==> src/rtl/pll_lock_sequencer_if.sv <==
// PLL control/status bundle between the lock sequencer and its environment.
// The slave side is the sequencer; the master side drives the PLL status.
interface pll_lock_sequencer_if;
    logic       pll_lock;
    logic       relock_req;
    logic       pll_resetb;
    logic       sys_rst;
    logic       locked;
    logic       lock_timeout;
    logic [7:0] lock_lost_count;

    modport master (
        output pll_lock,
        output relock_req,
        input  pll_resetb,
        input  sys_rst,
        input  locked,
        input  lock_timeout,
        input  lock_lost_count
    );

    modport slave (
        input  pll_lock,
        input  relock_req,
        output pll_resetb,
        output sys_rst,
        output locked,
        output lock_timeout,
        output lock_lost_count
    );
endinterface

==> src/rtl/pll_lock_sequencer.sv <==
// PLL reset/lock sequencer running on the free-running clk16 reference.
// Define PLL_SEQ_TIMEOUT_EN to retry the PLL when lock never arrives.
module pll_lock_sequencer #(
    parameter int unsigned RESET_CYCLES  = 16,
    parameter int unsigned STABLE_CYCLES = 256,
    parameter int unsigned LOCK_TIMEOUT  = 65535
) (
    input  logic                 clk16,
    input  logic                 rst_n,
    pll_lock_sequencer_if.slave  bus
);

    typedef enum logic [1:0] {
        RESET_PLL,
        WAIT_LOCK,
        STABLE,
        RUN
    } state_t;

    localparam logic [15:0] RST_LAST = 16'(RESET_CYCLES - 1);
    // The WAIT_LOCK cycle that sees lock_s counts as the first stable cycle.
    localparam logic [15:0] STB_LAST =
        (STABLE_CYCLES > 1) ? 16'(STABLE_CYCLES - 2) : 16'd0;

    if (RESET_CYCLES < 1 || RESET_CYCLES > 255 ||
        STABLE_CYCLES < 1 || STABLE_CYCLES > 65535 ||
        LOCK_TIMEOUT < 1 || LOCK_TIMEOUT > 65535) begin : g_bad_cfg
        $error("pll_lock_sequencer: parameter out of range");
    end

    state_t      state;
    state_t      next_state;
    logic [15:0] cnt;
    logic        sync_q;
    logic        lock_s;
    logic        timeout_hit;

    logic        pll_resetb_q;
    logic        sys_rst_q;
    logic        locked_q;
    logic        lock_timeout_q;
    logic [7:0]  lost_q;

    logic        pll_resetb_d;
    logic        sys_rst_d;
    logic        locked_d;
    logic        lock_timeout_d;
    logic [7:0]  lost_d;

    always_ff @(posedge clk16 or negedge rst_n) begin
        if (!rst_n) begin
            sync_q <= 1'b0;
            lock_s <= 1'b0;
        end else begin
            sync_q <= bus.pll_lock;
            lock_s <= sync_q;
        end
    end

`ifdef PLL_SEQ_TIMEOUT_EN
    localparam logic [15:0] TO_LAST = 16'(LOCK_TIMEOUT - 1);
    assign timeout_hit = (state == WAIT_LOCK) && !lock_s && (cnt == TO_LAST);
`else
    assign timeout_hit = 1'b0;
`endif

    always_ff @(posedge clk16 or negedge rst_n) begin
        if (!rst_n) begin
            state <= RESET_PLL;
            cnt   <= '0;
        end else begin
            state <= next_state;
            if (next_state != state) begin
                cnt <= '0;
            end else if (cnt != 16'hFFFF) begin
                cnt <= cnt + 16'd1;
            end
        end
    end

    always_comb begin
        next_state = state;
        unique case (state)
            RESET_PLL: begin
                if (cnt == RST_LAST) next_state = WAIT_LOCK;
            end
            WAIT_LOCK: begin
                if (bus.relock_req) next_state = RESET_PLL;
                else if (lock_s) next_state = (STABLE_CYCLES == 1) ? RUN : STABLE;
                else if (timeout_hit) next_state = RESET_PLL;
            end
            STABLE: begin
                if (bus.relock_req) next_state = RESET_PLL;
                else if (!lock_s) next_state = WAIT_LOCK;
                else if (cnt == STB_LAST) next_state = RUN;
            end
            RUN: begin
                if (bus.relock_req || !lock_s) next_state = RESET_PLL;
            end
            default: next_state = RESET_PLL;
        endcase
    end

    // Outputs are decoded from next_state so they switch on the entry edge.
    always_comb begin
        pll_resetb_d   = (next_state != RESET_PLL);
        sys_rst_d      = (next_state != RUN);
        locked_d       = (next_state == RUN);
        lost_d         = lost_q;
        lock_timeout_d = lock_timeout_q;
        if (state == RUN && !lock_s && lost_q != 8'hFF) begin
            lost_d = lost_q + 8'd1;
        end
        if (timeout_hit) begin
            lock_timeout_d = 1'b1;
        end
        if (next_state == RUN && state != RUN) begin
            lock_timeout_d = 1'b0;
        end
    end

    always_ff @(posedge clk16 or negedge rst_n) begin
        if (!rst_n) begin
            pll_resetb_q   <= 1'b0;
            sys_rst_q      <= 1'b1;
            locked_q       <= 1'b0;
            lock_timeout_q <= 1'b0;
            lost_q         <= 8'd0;
        end else begin
            pll_resetb_q   <= pll_resetb_d;
            sys_rst_q      <= sys_rst_d;
            locked_q       <= locked_d;
            lock_timeout_q <= lock_timeout_d;
            lost_q         <= lost_d;
        end
    end

    assign bus.pll_resetb      = pll_resetb_q;
    assign bus.sys_rst         = sys_rst_q;
    assign bus.locked          = locked_q;
    assign bus.lock_timeout    = lock_timeout_q;
    assign bus.lock_lost_count = lost_q;

endmodule

==> src/flat_wrapper.sv <==
// flat-port wrapper written by rule: the top's interface ports become plain ports
module pll_lock_sequencer_flat 
#(
    parameter int unsigned RESET_CYCLES  = 16,
    parameter int unsigned STABLE_CYCLES = 256,
    parameter int unsigned LOCK_TIMEOUT  = 65535
)
  (clk16, rst_n, bus_pll_lock, bus_relock_req, bus_pll_resetb, bus_sys_rst, bus_locked, bus_lock_timeout, bus_lock_lost_count);
  pll_lock_sequencer_if bus_i ();
  input  logic clk16;
  input  logic rst_n;
  input wire logic [$bits(bus_i.pll_lock)-1:0] bus_pll_lock;
  input wire logic [$bits(bus_i.relock_req)-1:0] bus_relock_req;
  output wire logic [$bits(bus_i.pll_resetb)-1:0] bus_pll_resetb;
  output wire logic [$bits(bus_i.sys_rst)-1:0] bus_sys_rst;
  output wire logic [$bits(bus_i.locked)-1:0] bus_locked;
  output wire logic [$bits(bus_i.lock_timeout)-1:0] bus_lock_timeout;
  output wire logic [$bits(bus_i.lock_lost_count)-1:0] bus_lock_lost_count;
  assign bus_i.pll_lock = bus_pll_lock;
  assign bus_i.relock_req = bus_relock_req;
  assign bus_pll_resetb = bus_i.pll_resetb;
  assign bus_sys_rst = bus_i.sys_rst;
  assign bus_locked = bus_i.locked;
  assign bus_lock_timeout = bus_i.lock_timeout;
  assign bus_lock_lost_count = bus_i.lock_lost_count;
  pll_lock_sequencer #(.RESET_CYCLES(RESET_CYCLES), .STABLE_CYCLES(STABLE_CYCLES), .LOCK_TIMEOUT(LOCK_TIMEOUT)) u_core (.clk16(clk16), .rst_n(rst_n), .bus(bus_i));
endmodule
==> config.mk <==
export PLATFORM = ihp-sg13g2
export DESIGN_NAME = pll_lock_sequencer_flat
export DESIGN_NICKNAME = d
export VERILOG_FILES = /design/src/rtl/pll_lock_sequencer_if.sv /design/src/rtl/pll_lock_sequencer.sv /design/src/flat_wrapper.sv
export SDC_FILE = /design/constraint.sdc
export NUM_CORES = 1
export LEC_CHECK = 0
export ABC_AREA = 1
export BUFFER_PORTS_ARGS = -buffer_cell sg13g2_buf_2
export CAP_MARGIN = 20
export CORE_ASPECT_RATIO = 1.2
export CORE_UTILIZATION = 42
export DETAILED_ROUTE_END_ITERATION = 12
export PLACE_DENSITY = 0.65
export SYNTH_ARGS = -nofsm -noshare
export SYNTH_HDL_FRONTEND = slang
export SYNTH_SLANG_ARGS = --single-unit
==> constraint.sdc <==
create_clock -name clk16 -period 1.5 [get_ports clk16]
set_input_delay 0 -clock clk16 [delete_from_list [all_inputs] [get_ports clk16]]
set_output_delay 0 -clock clk16 [all_outputs]
set_load 0.05 [all_outputs]
Word-level counts from Yosys, hierarchy flattened
Cells that the tools add are included.
- output and inout port bits: 12
- flip-flop bits (word level): 32
- input port bits: 4
- logic and storage cells: 41
- equal/unequal tests: 11
- add/sub/neg operators: 2
- multiplexer cells: 11
- reductions and logical operators: 8
- operators with widths (cell ; count):
    16-bit two-way mux ; 2
    16-bit by 1-bit adder with 16-bit output, second input constant ; 1
    16-bit by 4-bit equality test with 1-bit output, second input constant ; 1
    16-bit by 8-bit equality test with 1-bit output, second input constant ; 1
    16-bit inequality test, second input constant ; 1
    2-bit two-way mux ; 7
    8-bit by 1-bit adder with 8-bit output, second input constant ; 1
    8-bit inequality test, second input constant ; 1
    2-bit case mux with 4 select lines ; 1
    2-bit equality test, second input constant ; 3
    2-bit inequality test, second input constant ; 2
    2-bit nonzero test ; 2
    1-bit logical AND ; 3
    2-bit by 1-bit equality test with 1-bit output, second input constant ; 1
    2-bit zero test ; 1
    2-bit inequality test ; 1
    1-bit zero test ; 1
    1-bit logical OR ; 1
    1-bit two-way mux ; 1

Logic depth before layout (Yosys ltp)
Gate-level depths: netlist of run 1.
- depth in word-level cells: 8
- mapped depth: 12
- depth with buffers taken out: 11

Least setup slack after synthesis of run 1
No wires, ideal clock.
- path type: register to register
- start: reg u_core.lost_q[1] (netlist: u_core.bus.lock_lost_count[1])
- end: reg u_core.lost_q[4] (netlist: u_core.bus.lock_lost_count[4])
- setup time: 123 ps
- setup slack: 188 ps
- path buffers: 0
- clock period less this slack: 1312 ps
- stages on the path, launching flop included: 10
- arrival time: 1189 ps
- required time: 1377 ps
- cells stage by stage: dfrbpq_1 -> nand3_1 -> nor2_1 -> nand2_1 -> nor2_1 -> nand2_1 -> nor2_1 -> nor2_1 -> nand3_1 -> nor2b_1
- word-level cells in the longest chain between the ends: 2
- elaborated cells on any way between the ends: 3
- those cells by class: add/sub: 1; eq/ne: 1; reduce/logical: 1
- RTL lines (what ; line ; source):
    from (decl) ; pll_lock_sequencer.sv:42 ; logic [7:0] lost_q;
    from (signal assigned) ; pll_lock_sequencer.sv:134 ; lost_q <= lost_d;
    branches (longest 2 deep; another with 8-bit by 1-bit adder with 8-bit output) ; - ;
Several ways; the timed one is not identified.
A chain may end at the register's enable or synchronous reset.

Worst setup path after layout of run 1
- start: reg u_core.cnt[0]
- end: reg u_core.cnt[10]
- word-level cells in the longest chain between the ends: 7
- elaborated cells on any way between the ends: 13
- those cells by class: add/sub: 1; eq/ne: 4; mux: 7; reduce/logical: 1
- RTL lines (what ; line ; source):
    from (decl) ; pll_lock_sequencer.sv:33 ; logic [15:0] cnt;
    from (signal assigned) ; pll_lock_sequencer.sv:76 ; cnt <= cnt + 16'd1;
    16-bit by 8-bit equality test with 1-bit output ; pll_lock_sequencer.sv:95 ; else if (cnt == STB_LAST) next_state = RUN;
    2-bit two-way mux ; pll_lock_sequencer.sv:95 ;
    2-bit two-way mux ; pll_lock_sequencer.sv:94 ; else if (!lock_s) next_state = WAIT_LOCK;
    2-bit two-way mux ; pll_lock_sequencer.sv:93 ; if (bus.relock_req) next_state = RESET_PLL;
    2-bit case mux with 4 select lines ; pll_lock_sequencer.sv:83 ; unique case (state)
    2-bit inequality test ; pll_lock_sequencer.sv:73 ; if (next_state != state) begin
    16-bit two-way mux / 2-bit nonzero test (equally long branches) ; - ;
Several ways; a longest one is shown, not always the timed one. The select of a mux whose other input is x is not followed.

==> results of run 1 <==
## power breakdown
group          total (mW)  switching, mW  internal (mW)
sequential           1.31         0.0506           1.26
combinational       0.303          0.173          0.130
clock               0.403          0.182          0.221
## layer usage
layer   global-route usage, %  wire (um)  vias to the layer above  share of wire, %
Metal3                   7.15       1640                       19                42
Metal1                      -          -                      593                 -
Metal4                      0         68                        0               1.8
Metal2                   11.4       2160                      483                56
Metal5                      0          0                        -                 0
## registers in the layout, summed over array words and instances (netlist names)
register                    flops
u_core.cnt                     16
u_core.bus.sys_rst              1
u_core.state                    2
u_core.bus.lock_lost_count      8
u_core.lock_s                   1
u_core.bus.pll_resetb           1
u_core.sync_q                   1
u_core.bus.locked               1
## cells by family (layout without fill, tap and decap cells)
group	after synthesis	count (layout)	share of synthesized area [%]
other	1	1	0.268
and+or+nand+nor	63	63	19.7
buffers and inverters	18	55	5.09
AOI/OAI and AO/OA	23	23	9.77
DFF	31	31	56.0
xor gates and xnor gates	17	17	9.10
## cell usage after synthesis (2+ instances only)
cell,instances,area [sq um]
nor3_1,2,18.1
dfrbpq_1,31,1520
xor2_1,4,58.1
a21oi_2,10,145
nor2_1,21,152
nand4_1,2,21.8
xnor2_1,13,189
inv_1,14,76.2
buf_8,2,47.2
nand2_1,15,109
nand3_1,9,81.6
nand2_2,6,65.3
nor2b_1,2,18.1
nor2_2,3,32.7
o21ai_1,3,27.2
a21oi_1,9,81.6
## worst max-delay path by stage
stage | from | endpoint | slack, ns | cells past startpoint
5_1_grt | u_core.cnt[8] | u_core.cnt[6] | 0.02 | 12
3_5_place_dp | u_core.cnt[0] | u_core.cnt[11] | 0.09 | 11
4_1_cts | u_core.cnt[0] | u_core.cnt[0] | 0.08 | 11
2_1_floorplan | u_core.bus.lock_lost_count[1] | u_core.bus.lock_lost_count[4] | 0.19 | 9
6_report | u_core.cnt[0] | u_core.cnt[10] | 0.17 | 11
3_3_place_gp | u_core.cnt[0] | u_core.cnt[0] | 0.18 | 11
## critical path, cell delays in order (launching register included)
cell,delay (ns)
dfrbpq_1,0.22
nand2_2,0.10
nor2_2,0.11
nand3b_1,0.14
nor2_2,0.11
nand2_2,0.08
inv_2,0.04
nand2_2,0.06
nor2b_2,0.07
nand2_2,0.06
buf_2,0.14
a21oi_1,0.08
## repair_timing
action,CTS,global route
endpoints found under the hold margin,2,5
setup buffers,0,3
endpoints found under the setup margin,0,15
hold buffers,2,1
gates resized for setup,0,1
## area by class of cell
type                    count  area (sq um)
clock inverters             1          5.44
clock buffers               9           131
multi-input cells         103          1050
fillers                   338          2990
tie cells                   1          7.26
flip-flops and latches     31          1520
repair buffers             30           281
inverters                  15          83.5
==> metrics.txt, run 1 <==
Final HPWL DP 2950 um; wire per inst 20.4 um; Endpoint, Worst Hold u_core.lock_s; placed cell area 0.00286 sq mm; Cell Rows 22; fin area 0.00307 sq mm; 1st-pass router iterations 6; worst hold slack 0.196 ns; first-pass GRT wire length 6570 um; ys flop type dfrbpq_1; Post-Route WL 3870 um; DR iter-0 viols 49; largest net degree at the start of global routing 9; die height 123 um; Routed Antenna Nets 0; Port Buf Inserts 14; Max Root-Sink Buffers 2; Core Area 0.00607 sq mm; Setup WS post-layout 0.169 ns; synthesized area per cell 17.7 sq um; Clk pin slew, worst setup/hold paths 0.04 ns; Die ar. 0.0133 sq mm; Clock Skews 0.00208 ns; number of global-route vias before repair 1146; max frequency 0.751 GHz; commonest non-fill, non-tap cell in the layout dfrbpq_1; total power 2.01 mW; maximum VDD drop 0.00333 V; I/O pins 16; Worst Setup End Kind register; drt drc 0; Fin Setup TNS 0 ns; Die X 108 um; count of final setup violators 0; Post-Syn Instances 153; CTS tree done; DP Cell Count 174; clock sink count 31; post-DR vias/cell 5.76; Hold WC Path Type reg -> reg; RSZ-0062 raised after global routing false; hold depth 0; Worst-Margin Slew 0.244 ns; max-fanout violation count 0; gr usage total 4.51%; initial antenna violation count 0; Remaining Overflow, GRT 0; synthesized flop and latch total 31; Power per Cell Area 655 mW/mm^2; slew margin rel. 90.3%; Seq/Total Area, Yosys 56.0%; htree depth 3; reg2reg setup slack 0.17 ns; endpoints failing hold 0; warnings from Yosys 1; fin crit share 88.7%; share of layout cells above drive strength 1 26.3%; Crit Path Category reg -> reg; Critical Path AT 1.42 ns; Inserted Clock Buffers 9; FF-to-FF End u_core.cnt[10]; syn nets 157; Mapped Area 0.00271 sq mm; nets@finish 195; Pins Over Slew Limit 0; CTS Root Cell buf_4; post-route insts no fill 190; GP Congestion 0.472; hold path start u_core.sync_q; Place WS 0.0934 ns; Worst-Skew Late Latency 0.22 ns; Tap Count 0; CP startpoint kind register; CP Data Required Time 1.59 ns; r2r startpoint u_core.cnt[0]; post-synthesis cell type count 23; highest-count cells in the layout ignoring fill and taps dfrbpq_1, nor2_1, buf_2; fin crit period 1.33 ns; Post-Route Utilization 50.7%; status completed; Critical Path Fanout Max 8; synth-to-layout area growth 13.4%; Leak 204 nW; MaxCap Viol Count 0; Starting Density 44.7%; worst reg-to-reg path cell count 11; # diodes 0; DR vias 1095
Note: power is estimated with default switching activity, not from simulation.
==> run 2: changes to the inputs <==
Clock period 1.5 ns to 1.3 ns, I/O delays scaled along.
==> metrics.txt, run 2 (synthesis results as in run 1) <==
status completed (unchanged); Clock Skews 0.00607 ns (was 0.00208 ns); GRT Metal2 Usage 11.6% (was 11.4%); combinational power share 16.3% (was 15.1%); fin crit period 1.24 ns (was 1.33 ns); Core Area 0.00607 sq mm (unchanged); most frequent CP cell nand2_2 (unchanged); endpoints failing hold 0 (unchanged); Die X 108 um (unchanged); Biggest register u_core.cnt (unchanged); placed cell area 0.00292 sq mm (was 0.00286 sq mm); Max Root-Sink Buffers 2 (unchanged); htree depth 3 (unchanged); Fin Setup TNS 0 ns (unchanged); initial antenna violation count 0 (unchanged); number of global-route vias before repair 1096 (was 1146); GP Congestion 0.470 (was 0.472); commonest non-fill, non-tap cell in the layout buf_1 (was dfrbpq_1); Power per Cell Area 741 mW/mm^2 (was 655 mW/mm^2); Multi-input gate area 0.00109 sq mm (was 0.00105 sq mm); Psw 506 uW (was 406 uW); 1st-pass router iterations 4 (was 6); Routed Antenna Nets 0 (unchanged); Port Buf Inserts 14 (unchanged); slew margin rel. 91.1% (was 90.3%); Pins Over Slew Limit 0 (unchanged); worst-path cell chain nand2_2, nor2_2, nand3b_1, nor2_2, nand2_2, inv_2, nand2_2, nor2b_2, nand2_2, buf_2, a21oi_1 (unchanged); highest-count cells in the layout ignoring fill and taps buf_1, dfrbpq_1, nor2_1 (was dfrbpq_1, nor2_1, buf_2); DR vias 1102 (was 1095); DP Cell Count 180 (was 174); wire per inst 19.8 um (was 20.4 um); count of final setup violators 0 (unchanged); Inserted Clock Buffers 9 (unchanged); clock power share 21.7% (was 20.0%); Metal3 usage 6.86% (was 7.15%); Leak 191 nW (was 204 nW); max incr delay on CP 0.21 ns (was 0.22 ns); CP startpoint kind register (unchanged); DR iter-0 viols 40 (was 49); maximum VDD drop 0.00432 V (was 0.00333 V); fin crit share 95.1% (was 88.7%); register area 0.00154 sq mm (was 0.00152 sq mm); Critical Path Fanout Max 4 (was 8); synth-to-layout area growth 22.3% (was 13.4%); Final HPWL DP 2960 um (was 2950 um); first-pass GRT wire length 6490 um (was 6570 um); max frequency 0.809 GHz (was 0.751 GHz); Starting Density 44.7% (unchanged); post-DR vias/cell 5.25 (was 5.76); CP Data Required Time 1.40 ns (was 1.59 ns); max reg flops 16 (unchanged); clock sink count 31 (unchanged); max-fanout violation count 0 (unchanged); Filler cells 340 (was 338); grt Metal4 use 0% (unchanged); Die ar. 0.0133 sq mm (unchanged); CP max-delay cell dfrbpq_2 (was dfrbpq_1); Hold WC Path Type reg -> reg (unchanged); Crit Path Category reg -> reg (unchanged); Post-Route WL 4150 um (was 3870 um); nets@finish 209 (was 195); share of layout cells above drive strength 1 33.8% (was 26.3%); Tap Count 0 (unchanged); Seq pwr share 62.0% (was 64.9%); I/O pins 16 (unchanged); fin area 0.00331 sq mm (was 0.00307 sq mm); GRT Max-Usage Layer Metal2 (unchanged); # diodes 0 (unchanged); Cell Rows 22 (unchanged); post-route insts no fill 210 (was 190); Critical Path AT 1.33 ns (was 1.42 ns); Clk pin slew, worst setup/hold paths 0.04 ns (about the same); gr usage total 4.47% (was 4.51%); drt drc 0 (unchanged); Worst-Skew Late Latency 0.22 ns (about the same); Sw Ratio 20.6% (was 20.2%); Post-Route Utilization 54.6% (was 50.7%); CTS Root Cell buf_4 (unchanged); Internal 1.95 mW (was 1.61 mW); Worst-Margin Slew 0.224 ns (was 0.244 ns); RSZ-0062 raised after global routing true (was false); CTS tree done (unchanged); Remaining Overflow, GRT 0 (unchanged); die height 123 um (unchanged); largest net degree at the start of global routing 9 (unchanged); Worst Setup End Kind register (unchanged); MaxCap Viol Count 0 (unchanged)
run 2: cell count changes in the layout (fill, tap and decap cells not counted):
cell      before  now
buf_1          7   26
nand2_1       15   12
buf_8          0    2
a21oi_2       10   14
dfrbpq_2       0   11
nor2_2         3    5
dfrbpq_1      31   20
a21oi_1        9    5
buf_2         20   18
buf_4          9   10
nor2_1        21   19
nand2_2        6    9
run 2: path summary, 6_finish.rpt:
kind	from	end	slack [ns]	cells past startpoint
setup reg to reg	u_core.cnt[7]	u_core.cnt[0]	0.06	11
setup / recovery	u_core.cnt[7]	u_core.cnt[0]	0.06	11
hold / removal	u_core.sync_q	u_core.lock_s	0.20	0
min in group asynchronous	rst_n	u_core.cnt[8]	0.34	2
hold reg to reg	u_core.sync_q	u_core.lock_s	0.20	0
max in group asynchronous	rst_n	u_core.bus.lock_lost_count[4]	0.49	4
run 2: cell type report:
cell class | instances | area share (%)
sequential | 31 | 46.4
multi-input combinational | 103 | 32.8
timing repair buffer | 44 | 12.6
clock buffer | 15 | 5.25
inverter | 15 | 2.52
tie | 1 | 0.219
clock inverter | 1 | 0.164
run 2: per-stage QoR:
step	setup WS, ns	power [mW]	hold slack (ns)
CTS	0.0215	2.42	0.197
floorplan	0.00823	1.79	0.0322
global placement	0.0531	1.87	0.0924
finish	0.0636	2.46	0.197
global route	-0.0650	2.57	0.205
detailed placement	0.0177	1.87	0.0913
run 2: power by group through the flow:
stage	sequential [mW]	combinational, mW	clock, mW
after floorplan	1.53	0.257	0
after global placement	1.52	0.347	0
after detailed placement	1.52	0.346	0
after CTS	1.51	0.358	0.550
after global routing	1.53	0.449	0.590
final	1.52	0.401	0.533
run 2: metal layers:
metal / up-vias / wire [um] / share of wire, %
Metal1: 624 / - / -
Metal2: 470 / 2420 / 58
Metal3: 8 / 1680 / 40
Metal4: 0 / 53 / 1.3
Metal5: - / 0 / 0
run 2: critical path: cells and delay by family (launching register included):
kind	cells	cell delay, ns
AOI/OAI and AO/OA	1	0.07
buffers and inverters	2	0.14
and+or+nand+nor	8	0.69
DFF	1	0.21
run 2: timing repair:
item | 4_1_cts | 5_1_grt
pin swaps | 1 | 6
hold endpoints to repair | 5 | 0
resized for setup | 0 | 24
setup buffers | 3 | 8
hold buffers | 3 | 0
setup endpoints to repair | 2 | 17
